<file path="src/rtl/uart_tx_serializer.sv">
// UART transmit serializer: shifts one parallel word out per frame as
// start, DATA_WIDTH data bits LSB-first, optional parity, stop.
// One bit per CLK cycle. TX_OUT and BUSY are registered, and both are computed
// from the state being entered.
module uart_tx_serializer #(
  parameter int unsigned DATA_WIDTH = 8
) (
  input  logic                  CLK,
  input  logic                  RST,
  input  logic [DATA_WIDTH-1:0] P_DATA,
  input  logic                  DATA_VALID,
  input  logic                  PAR_EN,
  input  logic                  PAR_TYP,
  output logic                  TX_OUT,
  output logic                  BUSY
);

  localparam int unsigned CntW = (DATA_WIDTH > 1) ? $clog2(DATA_WIDTH) : 1;
  localparam logic [CntW-1:0] LastIdx = CntW'(DATA_WIDTH - 1);

  typedef enum logic [2:0] {
    StIdle,
    StStart,
    StData,
    StParity,
    StStop
  } state_e;

  state_e                r_state, w_state_next;
  logic [DATA_WIDTH-1:0] r_shift, w_shift_next;
  logic [CntW-1:0]       r_cnt, w_cnt_next;
  logic                  r_par_en, w_par_en_next;
  logic                  r_par_bit, w_par_bit_next;
  logic                  r_tx, w_tx_next;
  logic                  r_busy, w_busy_next;

  assign TX_OUT = r_tx;
  assign BUSY   = r_busy;

  // State, datapath and output registers; reset forces an idle-high line at once.
  always_ff @(posedge CLK or posedge RST) begin
    if (RST) begin
      r_state   <= StIdle;
      r_shift   <= '0;
      r_cnt     <= '0;
      r_par_en  <= 1'b0;
      r_par_bit <= 1'b0;
      r_tx      <= 1'b1;
      r_busy    <= 1'b0;
    end else begin
      r_state   <= w_state_next;
      r_shift   <= w_shift_next;
      r_cnt     <= w_cnt_next;
      r_par_en  <= w_par_en_next;
      r_par_bit <= w_par_bit_next;
      r_tx      <= w_tx_next;
      r_busy    <= w_busy_next;
    end
  end

  // Next state, datapath updates, and the output values for the state being entered.
  always_comb begin
    w_state_next   = r_state;
    w_shift_next   = r_shift;
    w_cnt_next     = r_cnt;
    w_par_en_next  = r_par_en;
    w_par_bit_next = r_par_bit;
    w_tx_next      = 1'b1;
    w_busy_next    = 1'b1;

    case (r_state)
      StIdle: begin
        w_busy_next = 1'b0;
        if (DATA_VALID) begin
          // Latch the whole frame configuration here so later input changes cannot leak in.
          w_state_next   = StStart;
          w_shift_next   = P_DATA;
          w_par_en_next  = PAR_EN;
          w_par_bit_next = PAR_TYP ? ~^P_DATA : ^P_DATA;
          w_tx_next      = 1'b0;
          w_busy_next    = 1'b1;
        end
      end

      StStart: begin
        w_state_next = StData;
        w_cnt_next   = '0;
        w_tx_next    = r_shift[0];
      end

      StData: begin
        if (r_cnt == LastIdx) begin
          w_cnt_next = '0;
          if (r_par_en) begin
            w_state_next = StParity;
            w_tx_next    = r_par_bit;
          end else begin
            w_state_next = StStop;
          end
        end else begin
          // The current bit sits in r_shift[0], so the next one is r_shift[1].
          w_cnt_next   = r_cnt + CntW'(1);
          w_shift_next = r_shift >> 1;
          w_tx_next    = r_shift[1];
        end
      end

      StParity: begin
        w_state_next = StStop;
      end

      StStop: begin
        w_state_next = StIdle;
        w_busy_next  = 1'b0;
      end

      default: begin
        w_state_next = StIdle;
        w_busy_next  = 1'b0;
      end
    endcase
  end

endmodule
</file>
<file path="config.mk">
export PLATFORM = ihp-sg13g2
export DESIGN_NAME = uart_tx_serializer
export DESIGN_NICKNAME = d
export VERILOG_FILES = /design/src/rtl/uart_tx_serializer.sv
export SDC_FILE = /design/constraint.sdc
export NUM_CORES = 1
export LEC_CHECK = 0
export BUFFER_PORTS_ARGS = -buffer_cell sg13g2_buf_2
export CELL_PAD_IN_SITES_DETAIL_PLACEMENT = 0
export CELL_PAD_IN_SITES_GLOBAL_PLACEMENT = 1
export CORE_AREA = 18 18 81 84
export DETAILED_ROUTE_END_ITERATION = 10
export DIE_AREA = 0 0 99 102
export GPL_TIMING_DRIVEN = 0
export PLACE_DENSITY = 0.87
export SLEW_MARGIN = 5
export SYNTH_ARGS = -nofsm -noshare
export SYNTH_HDL_FRONTEND = slang
export SYNTH_SLANG_ARGS = --single-unit
</file>
<file path="constraint.sdc">
create_clock -name CLK -period 1.7 [get_ports CLK]
set_input_delay 0.34 -clock CLK [delete_from_list [all_inputs] [get_ports CLK]]
set_output_delay 0.34 -clock CLK [all_outputs]
set_load 0.03 [all_outputs]
</file>
==> report_table.html <==
<table>
<tr><th>Metric</th><th>Value</th></tr>
<tr><th colspan="2">Run status</th></tr>
<tr><td>Run status</td><td>complete, no violations</td></tr>
<tr><th colspan="2">Synth</th></tr>
<tr><td>Synthesis-stage register bit count</td><td>18</td></tr>
<tr><td>Net count after synthesis</td><td>122</td></tr>
<tr><td>Mean post-synth cell area</td><td>15.9 um^2</td></tr>
<tr><td>Yosys top cell by area</td><td>dfrbpq_1</td></tr>
<tr><td>Synth cell count leaders</td><td>nor2_1, dfrbpq_1, nor3_1</td></tr>
<tr><td>Netlist cell types</td><td>20</td></tr>
<tr><td>Ys Warns</td><td>1</td></tr>
<tr><td>Post-synthesis sequential area ratio</td><td>50.8%</td></tr>
<tr><td>Main area contributors after synthesis</td><td>dfrbpq_1, nor2_1, xnor2_1</td></tr>
<tr><td>Most frequent cell after synthesis</td><td>nor2_1</td></tr>
<tr><td>Mapped Area</td><td>1730 um^2</td></tr>
<tr><td>Synthesized netlist cell count</td><td>109</td></tr>
<tr><td>Most used flip-flop cell after synthesis</td><td>dfrbpq_1</td></tr>
<tr><td>Portion of synthesized cell area occupied by the leading cell type</td><td>50.8%</td></tr>
<tr><th colspan="2">Worst setup path</th></tr>
<tr><td>Delay of the slowest cell on the worst path</td><td>0.25 ns</td></tr>
<tr><td>Bufs and invs on worst path</td><td>2</td></tr>
<tr><td>Crit Path Max Fanout</td><td>8</td></tr>
<tr><td>Register-to-register setup slack</td><td>0.46 ns</td></tr>
<tr><td>Series of cell instances along the critical path</td><td>nand3_1 -&gt; nand3_1 -&gt; buf_8 -&gt; buf_1 -&gt; nand2_2 -&gt; nor2_1 -&gt; nor3_1</td></tr>
<tr><td>Dominant cell type by count on the critical path</td><td>nand3_1</td></tr>
<tr><td>Critical path class</td><td>reg -&gt; reg</td></tr>
<tr><td>Data required time of the critical path</td><td>1.78 ns</td></tr>
<tr><td>R2R Path Start</td><td>r_cnt[0]</td></tr>
<tr><td>Master of the slowest instance on the critical path</td><td>dfrbpq_1</td></tr>
<tr><td>Worst reg2reg path depth</td><td>7</td></tr>
<tr><td>Setup crit start kind</td><td>flip-flop</td></tr>
<tr><td>Cell family with most CP delay</td><td>simple AND/OR/NAND/NOR gates</td></tr>
<tr><td>Worst path arrival time</td><td>1.31 ns</td></tr>
<tr><td>Endpoint of the worst register-to-register path</td><td>r_shift[2]</td></tr>
<tr><td>Category of the worst setup path capture point</td><td>flip-flop</td></tr>
<tr><th colspan="2">Worst hold path</th></tr>
<tr><td>Worst Hold Path Cells</td><td>2</td></tr>
<tr><td>Terminating pin of the worst hold path</td><td>r_par_bit</td></tr>
<tr><td>Worst Hold Launch</td><td>r_par_bit</td></tr>
<tr><td>Class of the worst hold path</td><td>reg -&gt; reg</td></tr>
<tr><th colspan="2">Die</th></tr>
<tr><td>Core ar.</td><td>4010 um^2</td></tr>
<tr><td>Number of placement rows</td><td>17</td></tr>
<tr><td>Number of tap cells inserted</td><td>0</td></tr>
<tr><td>Die Outline Area</td><td>10100 um^2</td></tr>
<tr><td>I/O pin count</td><td>15</td></tr>
<tr><td>Chip Width</td><td>99 um</td></tr>
<tr><td>Effective utilization at floorplan</td><td>43.3%</td></tr>
<tr><td>Die Ht</td><td>102 um</td></tr>
<tr><th colspan="2">Clocking</th></tr>
<tr><td>Maximum buffer depth of the clock tree</td><td>2</td></tr>
<tr><td>Clock latency on the worst-skew pair</td><td>0.19 ns</td></tr>
<tr><td>Clock buffers created by TritonCTS</td><td>5</td></tr>
<tr><td>Deepest level of the CTS H-tree</td><td>2</td></tr>
<tr><td>Library cell used as clock root buffer</td><td>buf_2</td></tr>
<tr><td>Hold-fix buffers at CTS</td><td>0</td></tr>
<tr><td>Clock tree from TritonCTS</td><td>done</td></tr>
<tr><td>Clock-pin slew on the worst setup and hold paths</td><td>0.06 ns</td></tr>
<tr><td>Post-CTS sizing</td><td>0</td></tr>
<tr><td>Setup Buffers After CTS</td><td>0</td></tr>
<tr><td>Number of sinks handled by clock tree synthesis</td><td>18</td></tr>
<tr><th colspan="2">Timing</th></tr>
<tr><td>Final Hold Viols</td><td>0</td></tr>
<tr><td>Max-fanout violation count</td><td>0</td></tr>
<tr><td>Min Clock Period, post-route</td><td>1.24 ns</td></tr>
<tr><td>Final setup violating endpoints</td><td>0</td></tr>
<tr><td>Slew margin rel.</td><td>90.0%</td></tr>
<tr><td>Max Clk Rate</td><td>807 MHz</td></tr>
<tr><td>Final-layout setup total negative slack</td><td>0 ns</td></tr>
<tr><td>Transition time at the pin with the least slew margin</td><td>0.250 ns</td></tr>
<tr><td>Post-route clock period utilization</td><td>72.9%</td></tr>
<tr><td>Final hold slack</td><td>0.297 ns</td></tr>
<tr><td>Fin Clk Skew</td><td>0.00717 ns</td></tr>
<tr><td>Unrepaired setup endpoints after global routing</td><td>no</td></tr>
<tr><td>Final Max Tran Viols</td><td>0</td></tr>
<tr><th colspan="2">Detailed routing</th></tr>
<tr><td>Number of routed nets with antenna violations</td><td>0</td></tr>
<tr><td>Routed wire length on Metal4</td><td>10 um</td></tr>
<tr><td>Number of iterations in the first detailed-routing pass</td><td>2</td></tr>
<tr><td>Vias post-DR</td><td>754</td></tr>
<tr><td>DRC errors left</td><td>0</td></tr>
<tr><td>Metal3 layer wire length in the routed design</td><td>1.23 mm</td></tr>
<tr><td>Via density</td><td>5.54</td></tr>
<tr><td>Final routed wirelength across all metal layers</td><td>2.88 mm</td></tr>
<tr><td>Wl on Metal2</td><td>1.64 mm</td></tr>
<tr><td>DR iter-0 viols</td><td>29</td></tr>
<tr><td>Routed wire per std cell</td><td>21.2 um</td></tr>
<tr><th colspan="2">GRT</th></tr>
<tr><td>Tot GR Track Use</td><td>4.71%</td></tr>
<tr><td>Wire length of the first global-routing pass</td><td>5.09 mm</td></tr>
<tr><td>Initial antenna violation count</td><td>0</td></tr>
<tr><td>Largest net degree at the start of global routing</td><td>9</td></tr>
<tr><td>Number of global-route vias before repair</td><td>836</td></tr>
<tr><td>Sum of overflow across all layers after global routing</td><td>0</td></tr>
<tr><th colspan="2">Flow run</th></tr>
<tr><td>Number of maximum-capacitance violations</td><td>0</td></tr>
<tr><th colspan="2">Finish</th></tr>
<tr><td>Final net count</td><td>149</td></tr>
<tr><td>Layout Area Growth over Synthesis</td><td>13.1%</td></tr>
<tr><td>Share of cells above drive strength 1</td><td>19.9%</td></tr>
<tr><td>Diode insertion count for antenna repair</td><td>0</td></tr>
<tr><th colspan="2">Placement</th></tr>
<tr><td>Post-detailed-placement half-perimeter wirelength</td><td>2.21 mm</td></tr>
<tr><td>Final weighted congestion in routability-driven placement</td><td>0.488</td></tr>
<tr><td>Quantity of I/O buffers inserted on ports</td><td>14</td></tr>
<tr><th colspan="2">Pwr</th></tr>
<tr><td>Power consumption</td><td>1.56 mW</td></tr>
<tr><td>Power density of the placed cells</td><td>796 nW/um^2</td></tr>
<tr><td>Worst supply voltage drop on vdd</td><td>3.67 mV</td></tr>
<tr><td>Static leakage power</td><td>134 nW</td></tr>
</table>
[power by group]
part / switching [mW] / internal, mW
logic: 0.262 / 0.234
clock network: 0.0928 / 0.0619
registers: 0.0770 / 0.833
[worst min-delay path: stages, from the launching register on]
cell	delay [ns]
dfrbpq_1	0.19
nand2_1	0.04
o21ai_1	0.04
[worst max path at each step]
stage / end / cells after the start / slack [ns] / start
3_3_place_gp: r_par_en / 5 / 0.60 / DATA_VALID
2_1_floorplan: r_par_en / 4 / 0.76 / DATA_VALID
4_1_cts: r_shift[2] / 7 / 0.47 / r_cnt[0]
6_report: r_shift[2] / 7 / 0.46 / r_cnt[0]
5_1_grt: r_shift[2] / 7 / 0.35 / r_cnt[0]
3_5_place_dp: r_shift[4] / 4 / 0.45 / RST
[layout by cell type (no fill, tap or decap)]
| cell type | Yosys | layout |
|---|---|---|
| mux2_2 | 1 | 1 |
| nor2_2 | 1 | 1 |
| nand2b_1 | 3 | 3 |
| mux2_1 | 1 | 1 |
| a22oi_1 | 2 | 2 |
| nand3_1 | 3 | 3 |
| buf_8 | 2 | 2 |
| nand2_2 | 2 | 2 |
| xnor2_1 | 7 | 7 |
| nor3_1 | 9 | 9 |
| buf_1 | 0 | 6 |
| buf_2 | 2 | 21 |
| nor2_1 | 28 | 28 |
| nor2b_1 | 7 | 7 |
| xor2_1 | 1 | 1 |
| and2_1 | 1 | 1 |
| nand2_1 | 1 | 1 |
| a21oi_1 | 6 | 6 |
| o21ai_1 | 8 | 8 |
| inv_1 | 6 | 8 |
| dfrbpq_1 | 18 | 18 |
[metrics by stage]
stage	worst slack (ns)	cell area, um^2	util [%]	std cells
floorplan	0.762	1730	-	109
global placement	0.603	1860	46.4	123
detailed placement	0.454	1910	47.5	129
CTS	0.467	1960	48.9	136
global route	0.354	1960	48.9	136
finish	0.461	1960	48.9	136
[metal layers]
metal   GRT usage, %  share of wire, %  up-vias
Metal2          12.1                57      328
Metal5             0                 0        -
Metal3          7.25                43        4
Metal4             0              0.35        0
Metal1             -                 -      422
[layout make-up]
type	instances	area [um^2]
clock inverters	2	10.9
flip-flops and latches	18	882
repair buffers	20	171
clock buffers	5	45.4
inverters	6	32.7
plain buffers	4	65.3
fillers	253	2050
multi-input cells	81	755
[state kept, by name (all words and copies together), names as in the netlist]
signal     flops
r_state        3
r_cnt          3
r_shift        8
r_par_bit      1
TX_OUT         1
BUSY           1
r_par_en       1
[cell families (layout without fill, tap and decap cells)]
group / after synthesis / in the layout / synth area share (%)
buf+inv: 10 / 37 / 5.65
flops: 18 / 18 / 50.8
mux: 2 / 2 / 2.20
simple gates: 55 / 55 / 26.0
compound gates: 16 / 16 / 8.57
xor+xnor: 8 / 8 / 6.69
No activity file was read; power rests on OpenSTA's default activity.
